==> config.mk <==
export PLATFORM = asap7
export DESIGN_NAME = mem_stage
export DESIGN_NICKNAME = d
export VERILOG_FILES = /design/src/rtl/mem_stage.sv
export SDC_FILE = /design/constraint.sdc
export NUM_CORES = 1
export LEC_CHECK = 0
export BUFFER_PORTS_ARGS = -buffer_cell BUFx2_ASAP7_75t_R
export CORE_MARGIN = 1
export CORE_UTILIZATION = 30
export CORNER = BC
export DETAILED_ROUTE_END_ITERATION = 7
export PLACE_DENSITY_LB_ADDON = 0.05
export SLEW_MARGIN = 20
export SYNTH_ARGS = -nofsm -noshare
export SYNTH_HDL_FRONTEND = slang
export SYNTH_SLANG_ARGS = --single-unit
==> constraint.sdc <==
# times in ps, capacitances in fF
create_clock -name clk -period 365 [get_ports clk]
set_clock_uncertainty 15 [all_clocks]
set_input_delay 0 -clock clk [delete_from_list [all_inputs] [get_ports clk]]
set_output_delay 0 -clock clk [all_outputs]
set_load 3 [all_outputs]
==> src/rtl/mem_stage.sv <==
// MEM stage of the RV32I pipeline: req/gnt/rvalid data-memory access, load/store lane handling,
// bus timeout, MEM/WB register. Optional misaligned-access trap: MEM_MISALIGN_TRAP_EN.
module mem_stage #(
    parameter int unsigned TIMEOUT_CYCLES = 64
) (
    input  logic        clk,
    input  logic        reset,
    input  logic        ex_valid,
    input  logic [31:0] ex_alu_result,
    input  logic [31:0] ex_rs2_data,
    input  logic [4:0]  ex_rd,
    input  logic        ex_reg_write,
    input  logic        ex_mem_read,
    input  logic        ex_mem_write,
    input  logic        ex_mem_to_reg,
    input  logic [2:0]  ex_funct3,
    output logic        mem_stall,
    output logic        dmem_req,
    output logic        dmem_we,
    output logic [31:0] dmem_addr,
    output logic [31:0] dmem_wdata,
    output logic [3:0]  dmem_be,
    input  logic        dmem_gnt,
    input  logic        dmem_rvalid,
    input  logic [31:0] dmem_rdata,
    output logic        wb_valid,
    output logic [4:0]  wb_rd,
    output logic        wb_reg_write,
    output logic        wb_mem_to_reg,
    output logic [31:0] wb_alu_result,
    output logic [31:0] wb_data,
    output logic        bus_err,
    output logic        misalign_exc
);

    typedef enum logic [1:0] {IDLE, REQ, WAIT} state_t;
    localparam int unsigned CW = $clog2(TIMEOUT_CYCLES);

    state_t        state, state_next;
    logic [CW-1:0] cnt;

    logic          op_we, op_reg_write, op_mem_to_reg;
    logic [31:0]   op_addr, op_wdata;
    logic [3:0]    op_be;
    logic [4:0]    op_rd;
    logic [2:0]    op_funct3;

    logic          memop, misalign, accept, progress, done, timeout, finish;
    logic [3:0]    st_be;
    logic [31:0]   st_wdata;

`ifdef MEM_MISALIGN_TRAP_EN
    logic half_acc, word_acc;
    // Loads and stores decode size differently: funct3 100/101 are byte/half loads but word stores.
    always_comb begin
        half_acc = ex_mem_read ? (ex_funct3[1:0] == 2'b01) : (ex_funct3 == 3'b001);
        word_acc = ex_mem_read ? ex_funct3[1] : (ex_funct3[2:1] != 2'b00);
        misalign = ex_valid && memop &&
                   ((half_acc && ex_alu_result[0]) || (word_acc && (ex_alu_result[1:0] != 2'b00)));
    end
`else
    assign misalign = 1'b0;
`endif

    function automatic logic [31:0] load_ext(input logic [2:0] f3, input logic [1:0] off,
                                             input logic [31:0] rdata);
        logic [7:0]  b;
        logic [15:0] h;
        b = rdata[8*off +: 8];
        h = off[1] ? rdata[31:16] : rdata[15:0];
        case (f3)
            3'b000:  return {{24{b[7]}}, b};
            3'b001:  return {{16{h[15]}}, h};
            3'b100:  return {24'b0, b};
            3'b101:  return {16'b0, h};
            default: return rdata;
        endcase
    endfunction

    always_comb begin
        st_be    = 4'b1111;
        st_wdata = ex_rs2_data;
        case (ex_funct3)
            3'b000: begin
                st_be    = 4'b0001 << ex_alu_result[1:0];
                st_wdata = {4{ex_rs2_data[7:0]}};
            end
            3'b001: begin
                st_be    = ex_alu_result[1] ? 4'b1100 : 4'b0011;
                st_wdata = {2{ex_rs2_data[15:0]}};
            end
            default: ;
        endcase
    end

    always_ff @(posedge clk or posedge reset) begin
        if (reset) begin
            state <= IDLE;
            cnt   <= '0;
        end else begin
            state <= state_next;
            cnt   <= (state_next != state || state == IDLE) ? '0 : cnt + 1'b1;
        end
    end

    always_comb begin
        state_next = state;
        case (state)
            IDLE:    if (accept) state_next = REQ;
            REQ:     if (timeout || done) state_next = IDLE;
                     else if (dmem_gnt) state_next = WAIT;
            WAIT:    if (finish) state_next = IDLE;
            default: state_next = IDLE;
        endcase
    end

    // Abort counts as completion so upstream still advances exactly once per access.
    always_comb begin
        memop     = ex_mem_read || ex_mem_write;
        accept    = (state == IDLE) && ex_valid && memop && !misalign;
        progress  = (state == REQ) ? dmem_gnt : ((state == WAIT) && dmem_rvalid);
        done      = ((state == REQ) && dmem_gnt && (op_we || dmem_rvalid)) ||
                    ((state == WAIT) && dmem_rvalid);
        timeout   = (state != IDLE) && !progress && (cnt == CW'(TIMEOUT_CYCLES - 1));
        finish    = done || timeout;
        mem_stall = accept || ((state != IDLE) && !finish);
    end

    always_ff @(posedge clk or posedge reset) begin
        if (reset) begin
            dmem_req      <= 1'b0;
            op_we         <= 1'b0;
            op_addr       <= '0;
            op_wdata      <= '0;
            op_be         <= '0;
            op_rd         <= '0;
            op_reg_write  <= 1'b0;
            op_mem_to_reg <= 1'b0;
            op_funct3     <= '0;
        end else begin
            dmem_req <= (state_next == REQ);
            if (accept) begin
                op_we         <= ex_mem_write;
                op_addr       <= ex_alu_result;
                op_wdata      <= st_wdata;
                op_be         <= ex_mem_write ? st_be : 4'b0000;
                op_rd         <= ex_rd;
                op_reg_write  <= ex_reg_write;
                op_mem_to_reg <= ex_mem_to_reg;
                op_funct3     <= ex_funct3;
            end
        end
    end

    assign dmem_we    = op_we;
    assign dmem_addr  = {op_addr[31:2], 2'b00};
    assign dmem_wdata = op_wdata;
    assign dmem_be    = op_be;

    always_ff @(posedge clk or posedge reset) begin
        if (reset) begin
            wb_valid      <= 1'b0;
            wb_rd         <= '0;
            wb_reg_write  <= 1'b0;
            wb_mem_to_reg <= 1'b0;
            wb_alu_result <= '0;
            wb_data       <= '0;
            bus_err       <= 1'b0;
            misalign_exc  <= 1'b0;
        end else begin
            wb_valid     <= 1'b0;
            wb_reg_write <= 1'b0;
            wb_data      <= '0;
            bus_err      <= 1'b0;
            misalign_exc <= 1'b0;
            if (state == IDLE) begin
                if (ex_valid && (!memop || misalign)) begin
                    wb_valid      <= 1'b1;
                    wb_rd         <= ex_rd;
                    wb_reg_write  <= ex_reg_write && !misalign;
                    wb_mem_to_reg <= ex_mem_to_reg;
                    wb_alu_result <= ex_alu_result;
                    misalign_exc  <= misalign;
                end
            end else if (finish) begin
                wb_valid      <= 1'b1;
                wb_rd         <= op_rd;
                wb_reg_write  <= op_reg_write && !timeout;
                wb_mem_to_reg <= op_mem_to_reg;
                wb_alu_result <= op_addr;
                wb_data       <= (timeout || op_we) ? '0 : load_ext(op_funct3, op_addr[1:0], dmem_rdata);
                bus_err       <= timeout;
            end
        end
    end

endmodule

==> asap7_excerpts/config.mk <==
# Some lines of asap7/config.mk
# A value set with ?= is a default, which the design's own settings replace.
export DONT_USE_CELLS          = *x1p*_ASAP7* *xp*_ASAP7*
export DONT_USE_CELLS          += SDF* ICG*
export IO_PLACER_H             ?= M4
export IO_PLACER_V             ?= M5
export MIN_ROUTING_LAYER       ?= M2
export MIN_CLK_ROUTING_LAYER   ?= M4
export MAX_ROUTING_LAYER       ?= M7
==> asap7_excerpts/tech.lef <==
# Some lines of asap7/lef/asap7_tech_1x_201209.lef
LAYER M1
  TYPE ROUTING ;
  DIRECTION VERTICAL ;
  PITCH 0.036 ;
  WIDTH 0.018 ;
END M1
LAYER M2
  TYPE ROUTING ;
  DIRECTION HORIZONTAL ;
  WIDTH 0.018 ;
  PITCH 0.045 0.036 ;
END M2
LAYER M3
  TYPE ROUTING ;
  DIRECTION VERTICAL ;
  PITCH 0.036 ;
  WIDTH 0.018 ;
END M3
LAYER M4
  TYPE ROUTING ;
  DIRECTION HORIZONTAL ;
  PITCH 0.048 ;
  WIDTH 0.024 ;
END M4
LAYER M5
  TYPE ROUTING ;
  DIRECTION VERTICAL ;
  PITCH 0.048 ;
  WIDTH 0.024 ;
END M5
LAYER M6
  TYPE ROUTING ;
  DIRECTION HORIZONTAL ;
  PITCH 0.064 ;
  WIDTH 0.032 ;
END M6
LAYER M7
  TYPE ROUTING ;
  DIRECTION VERTICAL ;
  PITCH 0.064 ;
  WIDTH 0.032 ;
  TYPE ROUTING ;
  DIRECTION VERTICAL ;
END M7
# Some lines of asap7/lef/asap7sc7p5t_28_R_1x_220121a.lef
SITE asap7sc7p5t
  CLASS CORE ;
  SIZE 0.054 BY 0.270 ;
END asap7sc7p5t
==> asap7_excerpts/setRC.tcl <==
# Some lines of asap7/setRC.tcl
# kohm/um and fF/um, for estimates until the routed wires are extracted.
set_layer_rc -layer M2 -resistance 4.62311E-02 -capacitance 1.84542E-01
set_layer_rc -layer M3 -resistance 3.63251E-02 -capacitance 1.53955E-01
set_layer_rc -layer M4 -resistance 2.03083E-02 -capacitance 1.89434E-01
set_layer_rc -layer M5 -resistance 1.93005E-02 -capacitance 1.71593E-01
set_layer_rc -layer M6 -resistance 1.18619E-02 -capacitance 1.76146E-01
set_layer_rc -layer M7 -resistance 1.25311E-02 -capacitance 1.47030E-01
set_wire_rc -signal -resistance 3.23151E-02 -capacitance 1.73323E-01
set_wire_rc -clock -resistance 5.13971E-02 -capacitance 1.44549E-01
==> asap7_excerpts/cells.lib <==
/* Excerpt of the cell library that the flow read, with its values unchanged. It holds, for a
   selection of cell families, the type with the most instances after synthesis of the first run. It
   also covers part of the worst setup path after synthesis of the first run. Some of that path's
   arcs have their delay table, with only the index points near the path's slews and loads. Where
   several tables fit an arc's edges, the slowest sets its delay; tables that set no delay on this
   path are left out. Further tables are examples, with their first few index points only. Units and
   nominal conditions, the same in each file, are given once. Other cells, attributes and tables are
   omitted. */
/* asap7/lib/NLDM/asap7sc7p5t_AO_RVT_FF_nldm_211120.lib.gz */
library (asap7sc7p5t_AO_RVT_FF_nldm_211120) {
  delay_model : table_lookup;
  capacitive_load_unit (1,ff);
  leakage_power_unit : "1pW";
  time_unit : "1ps";
  voltage_unit : "1V";
  nom_temperature : 0;
  nom_voltage : 0.77;
  operating_conditions (PVT_0P77V_0C) {
    process : 1;
    temperature : 0;
    voltage : 0.77;
  }
  lu_table_template (delay_template_7x7_x1) {
    variable_1 : input_net_transition;
    variable_2 : total_output_net_capacitance;
  }
  cell (AO21x1_ASAP7_75t_R) {
    area : 0.08748;
    leakage_power () {
      value : 82.0151;
    }
    pin (Y) {
      direction : output;
      function : "(A1 * A2) + (B)";
    }
    pin (A1) {
      direction : input;
      capacitance : 0.620008;
    }
    pin (A2) {
      direction : input;
      capacitance : 0.634173;
    }
    pin (B) {
      direction : input;
      capacitance : 0.634463;
    }
  }
  cell (AO221x1_ASAP7_75t_R) {
    area : 0.1458;
    pin (Y) {
      direction : output;
      function : "(A1 * A2) + (B1 * B2) + (C)";
      timing () {
        related_pin : "B1";
        timing_sense : positive_unate;
        timing_type : combinational;
        when : "(A1 * !A2 * B2 * !C)";
        cell_fall (delay_template_7x7_x1) {
          index_1 ("10, 20");
          index_2 ("0.72, 1.44, 2.88");
          values ( \
            "20.1739, 22.728, 26.9718", \
            "22.983, 25.516, 29.7602" \
          );
        }
      }
    }
    pin (A1) {
      direction : input;
      capacitance : 0.524398;
    }
    pin (A2) {
      direction : input;
      capacitance : 0.490212;
    }
    pin (B1) {
      direction : input;
      capacitance : 0.570435;
    }
    pin (B2) {
      direction : input;
      capacitance : 0.537586;
    }
    pin (C) {
      direction : input;
      capacitance : 0.534412;
    }
  }
}
/* asap7/lib/NLDM/asap7sc7p5t_INVBUF_RVT_FF_nldm_220122.lib.gz */
library (asap7sc7p5t_INVBUF_RVT_FF_nldm_211120) {
  lu_table_template (delay_template_7x7_x1) {
    variable_1 : input_net_transition;
    variable_2 : total_output_net_capacitance;
  }
  cell (BUFx3_ASAP7_75t_R) {
    area : 0.08748;
    pin (Y) {
      direction : output;
      function : "A";
      timing () {
        related_pin : "A";
        timing_sense : positive_unate;
        timing_type : combinational;
        cell_fall (delay_template_7x7_x1) {
          index_1 ("5, 10");
          index_2 ("2.88, 5.76");
          values ( \
            "13.7857, 16.5021", \
            "15.4008, 18.1104" \
          );
        }
      }
    }
    pin (A) {
      direction : input;
      capacitance : 0.693513;
    }
  }
  cell (INVx1_ASAP7_75t_R) {
    area : 0.04374;
    leakage_power () {
      value : 32.6162;
    }
    pin (Y) {
      direction : output;
      function : "!A";
      timing () {
        related_pin : "A";
        timing_sense : negative_unate;
        timing_type : combinational;
        cell_fall (delay_template_7x7_x1) {
          index_1 ("10, 20");
          index_2 ("2.88, 5.76");
          values ( \
            "11.3697, 17.9746", \
            "14.3589, 21.2492" \
          );
        }
      }
    }
    pin (A) {
      direction : input;
      capacitance : 0.683716;
    }
  }
}
/* asap7/lib/NLDM/asap7sc7p5t_OA_RVT_FF_nldm_211120.lib.gz */
library (asap7sc7p5t_OA_RVT_FF_nldm_211120) {
  lu_table_template (delay_template_7x7_x1) {
    variable_1 : input_net_transition;
    variable_2 : total_output_net_capacitance;
  }
  cell (OA211x2_ASAP7_75t_R) {
    area : 0.11664;
    pin (Y) {
      direction : output;
      function : "(A1 * B * C) + (A2 * B * C)";
      timing () {
        related_pin : "B";
        timing_sense : positive_unate;
        timing_type : combinational;
        when : "(A1 * A2 * C)";
        cell_fall (delay_template_7x7_x1) {
          index_1 ("20, 40, 80");
          index_2 ("1.44, 2.88");
          values ( \
            "30.2822, 33.1619", \
            "37.2423, 40.0897", \
            "48.6831, 51.7503" \
          );
        }
      }
    }
    pin (A1) {
      direction : input;
      capacitance : 0.541166;
    }
    pin (A2) {
      direction : input;
      capacitance : 0.570419;
    }
    pin (B) {
      direction : input;
      capacitance : 0.437017;
    }
    pin (C) {
      direction : input;
      capacitance : 0.447261;
    }
  }
  cell (OA21x2_ASAP7_75t_R) {
    area : 0.10206;
    leakage_power () {
      value : 118.393;
    }
    pin (Y) {
      direction : output;
      function : "(A1 * B) + (A2 * B)";
    }
    pin (A1) {
      direction : input;
      capacitance : 0.618357;
    }
    pin (A2) {
      direction : input;
      capacitance : 0.64849;
    }
    pin (B) {
      direction : input;
      capacitance : 0.636321;
    }
  }
  cell (OAI21x1_ASAP7_75t_R) {
    area : 0.11664;
    pin (Y) {
      direction : output;
      function : "(!A1 * !A2) + (!B)";
      timing () {
        related_pin : "B";
        timing_sense : negative_unate;
        timing_type : combinational;
        when : "(!A1 * A2)";
        cell_rise (delay_template_7x7_x1) {
          index_1 ("10, 20");
          index_2 ("0.72, 1.44, 2.88");
          values ( \
            "5.77036, 7.0775, 9.24196", \
            "7.50921, 9.28714, 12.1151" \
          );
        }
      }
    }
    pin (A1) {
      direction : input;
      capacitance : 1.23921;
    }
    pin (A2) {
      direction : input;
      capacitance : 1.07892;
    }
    pin (B) {
      direction : input;
      capacitance : 1.37889;
    }
  }
}
/* asap7/lib/NLDM/asap7sc7p5t_SIMPLE_RVT_FF_nldm_211120.lib.gz */
library (asap7sc7p5t_SIMPLE_RVT_FF_nldm_250407) {
  lu_table_template (delay_template_7x7) {
    variable_1 : input_net_transition;
    variable_2 : total_output_net_capacitance;
  }
  cell (OR3x1_ASAP7_75t_R) {
    area : 0.08748;
    pin (Y) {
      direction : output;
      function : "(A) + (B) + (C)";
      timing () {
        related_pin : "C";
        timing_sense : positive_unate;
        timing_type : combinational;
        cell_fall (delay_template_7x7) {
          index_1 ("5, 10, 20");
          index_2 ("0.72, 1.44");
          values ( \
            "19.7481, 22.3152", \
            "20.6325, 23.1986", \
            "22.3352, 24.8895" \
          );
        }
      }
    }
    pin (A) {
      direction : input;
      capacitance : 0.653695;
    }
    pin (B) {
      direction : input;
      capacitance : 0.613187;
    }
    pin (C) {
      direction : input;
      capacitance : 0.646268;
    }
  }
}
/* asap7/lib/NLDM/asap7sc7p5t_SEQ_RVT_FF_nldm_220123.lib */
library (asap7sc7p5t_SEQ_RVT_FF_nldm_220123) {
  lu_table_template (delay_template_7x7) {
    variable_1 : input_net_transition;
    variable_2 : total_output_net_capacitance;
  }
  power_lut_template (passive_power_template_7x1) {
    variable_1 : input_transition_time;
  }
  cell (DFFASRHQNx1_ASAP7_75t_R) {
    area : 0.37908;
    leakage_power () {
      value : 190.671;
    }
    pin (QN) {
      direction : output;
      function : "IQN";
      timing () {
        related_pin : "CLK";
        timing_sense : non_unate;
        timing_type : rising_edge;
        cell_rise (delay_template_7x7) {
          index_1 ("5, 10, 20");
          index_2 ("0.72, 1.44");
          values ( \
            "36.9439, 40.4758", \
            "38.459, 42.001", \
            "41.1668, 44.7092" \
          );
        }
      }
    }
    pin (CLK) {
      direction : input;
      capacitance : 0.503152;
      internal_power () {
        when : "(!D * !RESETN * !SETN * !QN)";
        rise_power (passive_power_template_7x1) {
          index_1 ("5, 10, 20");
          values ( \
            "0.3345, 0.32966, 0.324972" \
          );
        }
      }
    }
    pin (D) {
      direction : input;
      capacitance : 0.623429;
    }
    pin (RESETN) {
      direction : input;
      capacitance : 0.802909;
    }
    pin (SETN) {
      direction : input;
      capacitance : 1.16446;
    }
    ff (IQN,IQNN) {
      clear : "!SETN";
      clocked_on : "CLK";
      next_state : "!D";
      preset : "!RESETN";
    }
  }
}
* Use of the excerpt's cells after synthesis of the first run
Cells by type:
- DFFASRHQNx1 | number 160, total area 60.653 µm²
- INVx1 | number 159, total area 6.955 µm²
- OA21x2 | number 101, total area 10.308 µm²
- AO21x1 | number 96, total area 8.398 µm²
- OR3x1 | number 56, total area 4.899 µm²
- OAI21x1 | number 43, total area 5.016 µm²
- OA211x2 | number 10, total area 1.166 µm²
- BUFx3 | number 5, total area 0.437 µm²
- AO221x1 | number 2, total area 0.292 µm²
- other types (19) | number 304, total area 26.886 µm²
- total | number 936, total area 125.009 µm²

* Worst setup path after synthesis of the first run, arc by arc
Ideal clock, no wire load.
Launch: kind reg2reg, launch clock arrival 0.0 ps
Arcs:
- DFFASRHQNx1 | timing arc CLK->QN, transitions rise->rise, slew at the input 0.0 ps, fanout 1, output load 0.69 fF, cell delay 35.3 ps
- BUFx3 | timing arc A->Y, transitions rise->rise, slew at the input 13.3 ps, fanout 9, output load 5.83 fF, cell delay 18.6 ps
- INVx1 | timing arc A->Y, transitions rise->fall, slew at the input 14.9 ps, fanout 4, output load 4.68 fF, cell delay 17.0 ps
- OA211x2 | timing arc B->Y, transitions fall->fall, slew at the input 25.3 ps, fanout 2, output load 1.06 fF, cell delay 31.4 ps
- AO221x1 | timing arc B1->Y, transitions fall->fall, slew at the input 10.5 ps, fanout 1, output load 0.69 fF, cell delay 20.2 ps
- BUFx3 | timing arc A->Y, transitions fall->fall, slew at the input 8.7 ps, fanout 6, output load 5.29 fF, cell delay 17.3 ps
- BUFx2 | timing arc A->Y, transitions fall->fall, slew at the input 12.0 ps, fanout 10, output load 6.46 fF, cell delay 22.5 ps
- OR3x1 | timing arc C->Y, transitions fall->fall, slew at the input 19.0 ps, fanout 1, output load 1.38 fF, cell delay 24.5 ps
- OAI21x1 | timing arc B->Y, transitions fall->rise, slew at the input 11.9 ps, fanout 1, output load 0.62 fF, cell delay 5.9 ps
At the end point: data arrival time 192.7 ps, data required time 334.7 ps, setup slack 142.0 ps

==> qor.yml, run 1 <==
drc_errors: 0
ctsRootBufferMaster: "BUFx4"
grt_pass1_vias: 10050
whs_ps: -4.253
wirelength_microns: 3745
io_buffers: 254
worst_slew_pin_slew_ps: 204.7
violations: "hold timing"
vias: 11990
wl_per_cell_microns: 1.782
slew_headroom_pct: 36.04
antennaDiodeCount: 0
clk_latency_ps: 64
setup_viol: 0
clock-sinks: 160
start_util_pct: 30.32
yosys-top-cells-count: "DFFASRHQNx1, INVx1, OA21x2"
synth_top_cell_by_area: "DFFASRHQNx1"
clk_pin_slew_worst_paths_ps: 12
avgSynthCellArea_sq_um: 0.1336
crit_fanout: 41
cellLeakagePower_nw: 108.4
holdPathEnd: "wb_data[4]$_DFF_PP0_"
reg2reg_to: "dmem_wdata[3]$_DFFE_PP0P_"
synth_warnings: 1
synth.area.top_cells: "DFFASRHQNx1, OA21x2, AO21x1"
dr.pass1.iters: 4
nets: 2053
layout_min_cycle_time_ps: 323.0
die-area_sq_um: 502.3
cts_tree: "done"
r2r_cells: 5
worst-setup-path-type: "flop to output pin"
grt_use_total_pct: 8.479
max_freq_mhz: 3096
postCtsSetupRepairBufs: 0
viasPerCell: 5.708
clk_path_buf_depth: 2
rsz0062_at_grt: "false"
syn_to_final_growth_pct: 61.67
die_x_microns: 22.41
synth-seq-cells: 160
fin_ws_ps: 42.04
syn-instance-count: 936
maxCapViolCount: 0
cts_resized: 0
dpl.hpwl_microns: 2431
io_pins: 258
critPathArrivalTime_ps: 308
hold_path_class: "primary input to flop"
finalCritPeriodShare_pct: 88.48
synth_top_area_share_pct: 48.52
drive_gt1_share_pct: 60.58
hold_viol_final: 15
core_sq_um: 412.3
cts_buffers: 17
ir_drop_uv: 4306
async_reset_ff_share_pct: 100.0
h-tree-depth: 4
min_from: "dmem_rdata[20]"
routabilityCongestion: 0.5348
cp-end-kind: "output pin"
drt_iter0_drc: 132
fin_setup_tns_ps: 0
antenna_left: 0
status: "finished with violations"
startpoint_type: "flop"
reg2reg_from: "state[0]$_DFF_PP0_"
synthesis.area_sq_um: 125.0
cp.required_ps: 350
synth_cell_type_count: 28
fp-row-count: 75
grt-ovfl-total: 0
yosysSeqAreaShare_pct: 48.52
hold-path-cell-count: 6
powerDensity_nw_per_um2: 20710
reg2reg_slack_ps: 64
maxSlewViolCount: 0
die_h_microns: 22.41
grt_start_max_net_pins: 61
post-place-ws_ps: 91.43
grt_first_pass_wirelength_microns: 5347
yosysMostFrequentCell: "DFFASRHQNx1"
synth_top_flop_cell: "DFFASRHQNx1"
==> power breakdown <==
group	leakage, nW	internal (mW)	switching (mW)	total (mW)
clock network	4.81	0.380	0.253	0.633
logic	85.2	1.23	1.14	2.37
registers	18.4	1.01	0.169	1.18
total	108	2.62	1.56	4.19
==> layout by cell type, fill, tap and decap left out, drive strengths merged <==
cell type / instances
DFFASRHQN: 160
BUF: 942
TIEHI: 160
OA21: 101
AO22: 1
OR5: 1
OR3: 56
TIELO: 3
OAI21: 43
NAND2: 13
OA211: 10
OR2: 51
AO32: 5
AO221: 2
XOR2: 3
AO21: 96
AOI21: 8
NOR2: 43
AND2: 68
AND3: 14
AO211: 1
INV: 162
OAI22: 7
AOI211: 1
==> worst max-delay path, stage by stage, from the launching register on <==
cell         delay, ps
DFFASRHQNx1         63
INVx1               22
OA211x2             33
AO221x1             27
BUFx3               40
INVx1               21
AO21x1              17
BUFx2               17
==> through the flow <==
stage	instance area, sq um	power [mW]	cells	util [%]	hold slack, ps
after global placement	150.0	3.067	1428	36.38	3.488
after floorplan	132.1	2.680	1097	-	-10.46
after CTS	176.5	3.999	1750	42.82	-55.70
final	202.1	4.186	2101	49.03	-4.253
after detailed placement	150.0	3.069	1428	36.38	3.658
after global routing	202.1	4.356	2101	49.03	-7.615
==> routing by layer <==
metal	track usage [%]	up-vias	wire length, microns
M4	2.796	167	240
M6	0	0	0
M3	16.75	495	1845
M1	-	4792	-
M2	19.22	6538	1507
M5	2.839	0	151
M7	0	-	0
==> worst max path at each step <==
stage / startpoint / end / slack, ps / cells after the start
final: state[0]$_DFF_PP0_ / mem_stall / 42 / 7
after global routing: state[0]$_DFF_PP0_ / mem_stall / 24 / 7
after CTS: state[0]$_DFF_PP0_ / mem_stall / 35 / 7
after detailed placement: state[0]$_DFF_PP0_ / dmem_wdata[19]$_DFFE_PP0P_ / 91 / 4
after global placement: state[0]$_DFF_PP0_ / dmem_wdata[14]$_DFFE_PP0P_ / 95 / 4
after floorplan: reset / bus_err$_DFF_PP0_ / 50 / 1
==> logic make-up (layout without fill, tap and decap cells) <==
group / after synthesis / in the layout / share of synthesized area, %
buf+inv: 250 / 1104 / 11.14
xor+xnor: 3 / 3 / 0.3849
other cells: 2 / 163 / 0.06998
flops: 160 / 160 / 48.52
simple gates: 246 / 246 / 17.28
compound gates: 275 / 275 / 22.60
==> cell type report <==
class | instances | area, sq um
Timing Repair Buffer | 915 | 67.32
Clock buffer | 27 | 5.030
Fill cell | 2453 | 210.1
Tie cell | 163 | 7.130
Inverter | 159 | 6.984
Clock inverter | 3 | 0.2187
Multi-Input combinational cell | 524 | 50.40
Sequential cell | 160 | 60.65
Tap cell | 150 | 4.374
==> timing repair <==
item                                    in CTS  in global routing
hold buffers                               292                351
endpoints found under the setup margin       0                  0
endpoints found under the hold margin      217                149
(Power assumes the default switching activity.)
==> run 2: changes to the inputs <==
Settings changed: CTS_BUF_LIST set to BUFx8_ASAP7_75t_R BUFx16f_ASAP7_75t_R.
==> run 2 against run 1 <==
Against the previous run:
- register-to-register slack got worse by 3 ps
- cell count decreased by 0.76%
- highest routed layer unchanged
- the flow still finishes with violations (hold timing)
- clock power increased by 24%
==> qor.yml, run 2 (synthesis gave the netlist of run 1 again) <==
antenna_left: 0  # unchanged
r2r_cells: 5  # unchanged
place_area_sq_um: 150.0  # unchanged
powerDensity_nw_per_um2: 21330  # was 20710 nW/um^2
reg2reg_from: "state[0]$_DFF_PP0_"  # unchanged
max_stage_delay_ps: 63  # about the same
worstSetupEndpoint: "mem_stall"  # unchanged
die_h_microns: 22.41  # unchanged
final_cell_mix: "BUFx2, INVx1, DFFASRHQNx1, TIEHIx1, OA21x2"  # was BUFx2, DFFASRHQNx1, TIEHIx1
grt_start_max_net_pins: 61  # unchanged
worst_slew_pin_slew_ps: 203.5  # was 204.7 ps
final_common_cell: "BUFx2"  # unchanged
critPathArrivalTime_ps: 306  # was 308 ps
viasPerCell: 5.741  # was 5.708
fin_ws_ps: 44.34  # was 42.04 ps
worst-setup-path-type: "flop to output pin"  # unchanged
vias: 11970  # was 11990
clk_path_buf_depth: 2  # unchanged
cts_resized: 0  # unchanged
crit_fanout: 41  # unchanged
reg2reg_slack_ps: 61  # was 64 ps
slew_headroom_pct: 36.41  # was 36.04%
grt_first_pass_wirelength_microns: 5359  # was 5347 microns
dpl.cell_count: 1428  # unchanged
io_pins: 258  # unchanged
grt-ovfl-total: 0  # unchanged
drt_iter0_drc: 122  # was 132
clock-sinks: 160  # unchanged
clk_latency_ps: 63  # was 64 ps
status: "finished with violations"  # unchanged
reg2reg_to: "dmem_wdata[3]$_DFFE_PP0P_"  # unchanged
start_util_pct: 30.32  # unchanged
cts_buffers: 17  # unchanged
nets: 2037  # was 2053
cts_tree: "done"  # unchanged
final_area_sq_um: 202.5  # was 202.1 sq um
finalCritPeriodShare_pct: 87.85  # was 88.48%
die-area_sq_um: 502.3  # unchanged
layout_min_cycle_time_ps: 320.7  # was 323.0 ps
crit_path_frequent_cell: "INVx1"  # unchanged
setup_viol: 0  # unchanged
io_buffers: 254  # unchanged
grt_use_total_pct: 8.501  # was 8.479%
dr.pass1.iters: 4  # unchanged
postCtsSetupRepairBufs: 0  # unchanged
core_sq_um: 412.3  # unchanged
dpl.hpwl_microns: 2431  # unchanged
cp_slowest_cell: "DFFASRHQNx1"  # unchanged
ctsRootBufferMaster: "BUFx8"  # was BUFx4
startpoint_type: "flop"  # unchanged
path_cells: "INVx1 -> OA211x2 -> AO221x1 -> BUFx3 -> INVx1 -> AO21x1 -> BUFx2"  # unchanged
cp_top_family: "buffers and inverters"  # unchanged
final_cells: 2085  # was 2101
antennaDiodeCount: 0  # unchanged
hold_path_class: "primary input to flop"  # unchanged
ir_drop_uv: 6097  # was 4306 uV
violations: "hold timing"  # unchanged
routabilityCongestion: 0.5348  # unchanged
drive_gt1_share_pct: 60.16  # was 60.58%
maxCapViolCount: 0  # unchanged
wirelength_microns: 3734  # was 3745 microns
syn_to_final_growth_pct: 61.97  # was 61.67%
maxSlewViolCount: 0  # unchanged
drc_errors: 0  # unchanged
rsz0062_at_grt: "false"  # unchanged
fin_setup_tns_ps: 0  # unchanged
wl_per_cell_microns: 1.791  # was 1.782 microns
cellLeakagePower_nw: 109.3  # was 108.4 nW
max_freq_mhz: 3119  # was 3096 MHz
whs_ps: -4.041  # was -4.253 ps
hold_viol_final: 5  # was 15
h-tree-depth: 4  # unchanged
die_x_microns: 22.41  # unchanged
grt_pass1_vias: 10060  # was 10050
cp_num_cells: 7  # unchanged
cp-end-kind: "output pin"  # unchanged
crit_buf_inv: 4  # unchanged
crit_start: "state[0]$_DFF_PP0_"  # unchanged
cp.required_ps: 350  # about the same
fp-row-count: 75  # unchanged
clk_pin_slew_worst_paths_ps: 10  # was 12 ps
post-place-ws_ps: 91.43  # unchanged
-- run 2: cell count changes in the layout (fill, tap and decap cells not counted), sizes merged --
cell and delta:
BUF -20, INV +4
-- run 2: final cells by class --
type	count	area (sq um)
flip-flops and latches	160	60.65
multi-input cells	524	50.40
fillers	2420	209.8
repair buffers	899	66.15
clock inverters	7	0.4228
inverters	159	6.984
tie cells	163	7.130
well taps	150	4.374
clock buffers	23	6.357
-- run 2: routing by layer --
metal	vias up	wire (microns)	track usage (%)
M7	-	0	0
M5	0	144	2.847
M6	0	0	0
M3	503	1839	16.76
M2	6541	1502	19.21
M1	4760	-	-
M4	165	249	2.911
-- run 2: worst min path at each step --
stage             startpoint                        to  slack, ps  cells after the start
2_1_floorplan   ex_reg_write    wb_reg_write$_DFF_PP0_        -10                      1
3_3_place_gp        ex_rd[1]      op_rd[1]$_DFFE_PP0P_          3                      2
3_5_place_dp        ex_rd[4]      op_rd[4]$_DFFE_PP0P_          4                      2
4_1_cts        dmem_rdata[6]      wb_data[6]$_DFF_PP0_        -51                      3
5_1_grt        dmem_rdata[4]      wb_data[4]$_DFF_PP0_         -2                      7
6_report        ex_funct3[0]  op_funct3[0]$_DFFE_PP0P_         -4                      4
-- run 2: worst min-delay path, stage by stage --
cell and delay (ps):
BUFx2 24, INVx1 37, NAND2x1 9, OA21x2 13
-- run 2: power breakdown --
part	leakage, nW	internal [mW]	total [mW]	switching, mW
Clock	6.53	0.499	0.785	0.287
Sequential	18.4	1.01	1.18	0.168
Combinational	84.4	1.22	2.35	1.13
Total	109	2.73	4.32	1.59
-- run 2: repair_timing --
item                                   4_1_cts  5_1_grt
setup endpoints to repair                    0        0
hold buffers                               294      333
endpoints found under the hold margin      215      143
-- run 2: per-stage QoR --
step                util (%)  hold slack, ps  total power, mW
global placement       36.38           3.488            3.067
CTS                    43.23          -51.10            4.154
global route           49.11          -1.600            4.490
floorplan                  -          -10.46            2.680
finish                 49.11          -4.041            4.318
detailed placement     36.38           3.658            3.069
==> run 3: changes to the inputs <==
Settings changed: CORE_ASPECT_RATIO set to 1.2, CORE_UTILIZATION 30 to 39.
==> run 3 against run 2 <==
Against the previous run:
- critical path depth unchanged
- the flow still finishes with violations (hold timing)
- clock power fell by 7.3%
- via count shrank 0.17%
- combinational power barely moved
- non-clock buffer count shrank 13
- critical path type unchanged
- largest cell class unchanged
- utilization up 14 points
- setup slack gained 7.7 ps
==> qor.yml, run 3 (synthesis gave the netlist of run 1 again) <==
fin_ws_ps: 52.06  # was 44.34 ps
core_sq_um: 317.0  # was 412.3 sq um
critPathArrivalTime_ps: 298  # was 306 ps
finalCritPeriodShare_pct: 85.74  # was 87.85%
maxCapViolCount: 0  # unchanged
path_cells: "INVx1 -> OA211x2 -> AO221x1 -> BUFx3 -> INVx1 -> AO21x1 -> BUFx2"  # unchanged
io_pins: 258  # unchanged
utilization_pct: 63.32  # was 49.11%
clk_path_buf_depth: 2  # unchanged
r2r_cells: 8  # was 5
antennaDiodeCount: 0  # unchanged
routabilityCongestion: 0.5418  # was 0.5348
die-area_sq_um: 396.4  # was 502.3 sq um
dr.pass1.iters: 4  # unchanged
grt_first_pass_wirelength_microns: 4965  # was 5359 microns
internal_power_mw: 2.655  # was 2.728 mW
die_x_microns: 18.34  # was 22.41 microns
cts_buffers: 17  # unchanged
viasPerCell: 5.778  # was 5.741
layout_min_cycle_time_ps: 312.9  # was 320.7 ps
max_stage_delay_ps: 62  # was 63 ps
start_util_pct: 39.43  # was 30.32%
cp_num_cells: 7  # unchanged
setup_viol: 0  # unchanged
hold_path_class: "primary input to flop"  # unchanged
slew_headroom_pct: 37.27  # was 36.41%
clk_pin_slew_worst_paths_ps: 11  # was 10 ps
final_common_cell: "BUFx2"  # unchanged
h-tree-depth: 4  # unchanged
cellLeakagePower_nw: 107.9  # was 109.3 nW
max_freq_mhz: 3196  # was 3119 MHz
reg2reg_to: "wb_alu_result[30]$_DFFE_PP0P_"  # was dmem_wdata[3]$_DFFE_PP0P_
powerDensity_nw_per_um2: 21140  # was 21330 nW/um^2
reg2reg_slack_ps: 59  # was 61 ps
post-place-ws_ps: 100.3  # was 91.43 ps
wirelength_microns: 3464  # was 3734 microns
seqPwrFrac_pct: 28.0  # was 27.4%
maxSlewViolCount: 0  # unchanged
status: "finished with violations"  # unchanged
crit_fanout: 41  # unchanged
cp-end-kind: "output pin"  # unchanged
grt-ovfl-total: 0  # unchanged
worstSetupEndpoint: "mem_stall"  # unchanged
drc_errors: 0  # unchanged
grt_use_total_pct: 9.777  # was 8.501%
crit_start: "state[0]$_DFF_PP0_"  # unchanged
reg2reg_from: "state[0]$_DFF_PP0_"  # unchanged
worst_slew_pin_slew_ps: 200.7  # was 203.5 ps
rsz0062_at_grt: "false"  # unchanged
cp.required_ps: 350  # about the same
finalPower_mw: 4.243  # was 4.318 mW
clock-sinks: 160  # unchanged
crit_path_frequent_cell: "INVx1"  # unchanged
p_clk_share_pct: 17.2  # was 18.2%
clk_latency_ps: 60  # was 63 ps
ir_drop_uv: 9088  # was 6097 uV
hold_viol_final: 1  # was 5
swShare_pct: 37.42  # was 36.81%
crit_buf_inv: 4  # unchanged
startpoint_type: "flop"  # unchanged
fin_setup_tns_ps: 0  # unchanged
wl_per_cell_microns: 1.675  # was 1.791 microns
fp-row-count: 72  # was 75
violations: "hold timing"  # unchanged
cts_resized: 0  # unchanged
cts_tree: "done"  # unchanged
cp_top_family: "buffers and inverters"  # unchanged
switchingPower_mw: 1.588  # was 1.590 mW
cp_slowest_cell: "DFFASRHQNx1"  # unchanged
drive_gt1_share_pct: 59.82  # was 60.16%
grt_start_max_net_pins: 72  # was 61
antenna_left: 0  # unchanged
final_cell_mix: "BUFx2, INVx1, DFFASRHQNx1, TIEHIx1, OA21x2"  # unchanged
dpl.hpwl_microns: 2108  # was 2431 microns
die_h_microns: 21.61  # was 22.41 microns
grt_pass1_vias: 10010  # was 10060
vias: 11950  # was 11970
nets: 2024  # was 2037
io_buffers: 254  # unchanged
power_frac_comb_pct: 54.9  # was 54.4%
whs_ps: -1.095  # was -4.041 ps
worst-setup-path-type: "flop to output pin"  # unchanged
drt_iter0_drc: 185  # was 122
ctsRootBufferMaster: "BUFx8"  # unchanged
syn_to_final_growth_pct: 60.59  # was 61.97%
run 3: through the flow:
step	area (sq um)	cells
floorplan	132.1	1097
global placement	149.2	1415
detailed placement	149.2	1415
CTS	176.6	1737
global route	200.8	2068
finish	200.8	2068
run 3: timing repair:
item                                    in CTS  in global routing
hold buffers                               290                331
endpoints found under the setup margin       0                  0
setup buffers                                0                  0
hold endpoints to repair                   215                152
run 3: how the worst min path moves through the flow:
stage,start,to,cells after the start
2_1_floorplan,ex_reg_write,wb_reg_write$_DFF_PP0_,1
3_3_place_gp,ex_rd[2],op_rd[2]$_DFFE_PP0P_,2
3_5_place_dp,ex_rd[3],op_rd[3]$_DFFE_PP0P_,2
4_1_cts,ex_rs2_data[2],dmem_wdata[2]$_DFFE_PP0P_,3
5_1_grt,ex_funct3[0],dmem_wdata[11]$_DFFE_PP0P_,5
6_report,ex_funct3[0],op_funct3[0]$_DFFE_PP0P_,4
run 3: area by class of cell:
| cell class | count | area [sq um] |
|---|---|---|
| Timing Repair Buffer | 886 | 65.10 |
| Fill cell | 1857 | 116.3 |
| Tap cell | 144 | 4.199 |
| Clock buffer | 17 | 5.307 |
| Multi-Input combinational cell | 524 | 50.40 |
| Inverter | 159 | 6.984 |
| Clock inverter | 15 | 0.9769 |
| Tie cell | 163 | 7.130 |
| Sequential cell | 160 | 60.65 |
run 3: power groups by stage:
stage / logic (mW) / registers [mW] / clock network (mW)
after global routing: 2.43 / 1.20 / 0.760
after detailed placement: 1.84 / 1.19 / 0
after CTS: 2.13 / 1.19 / 0.738
after floorplan: 1.52 / 1.16 / 0
after global placement: 1.83 / 1.19 / 0
final: 2.33 / 1.19 / 0.728
run 3: layer usage:
metal  track usage, %  vias up  wire length (microns)
M5              3.570        0                    147
M3              19.58      626                   1744
M1                  -     4736                      -
M4              3.431      162                    315
M6                  0        0                      0
M7                  0        -                      0
M2              21.44     6425                   1256
run 3: tightest hold or removal path, cell delays in order:
cell     delay [ps]
BUFx2            24
INVx1            38
NAND2x1           9
OA21x2           13
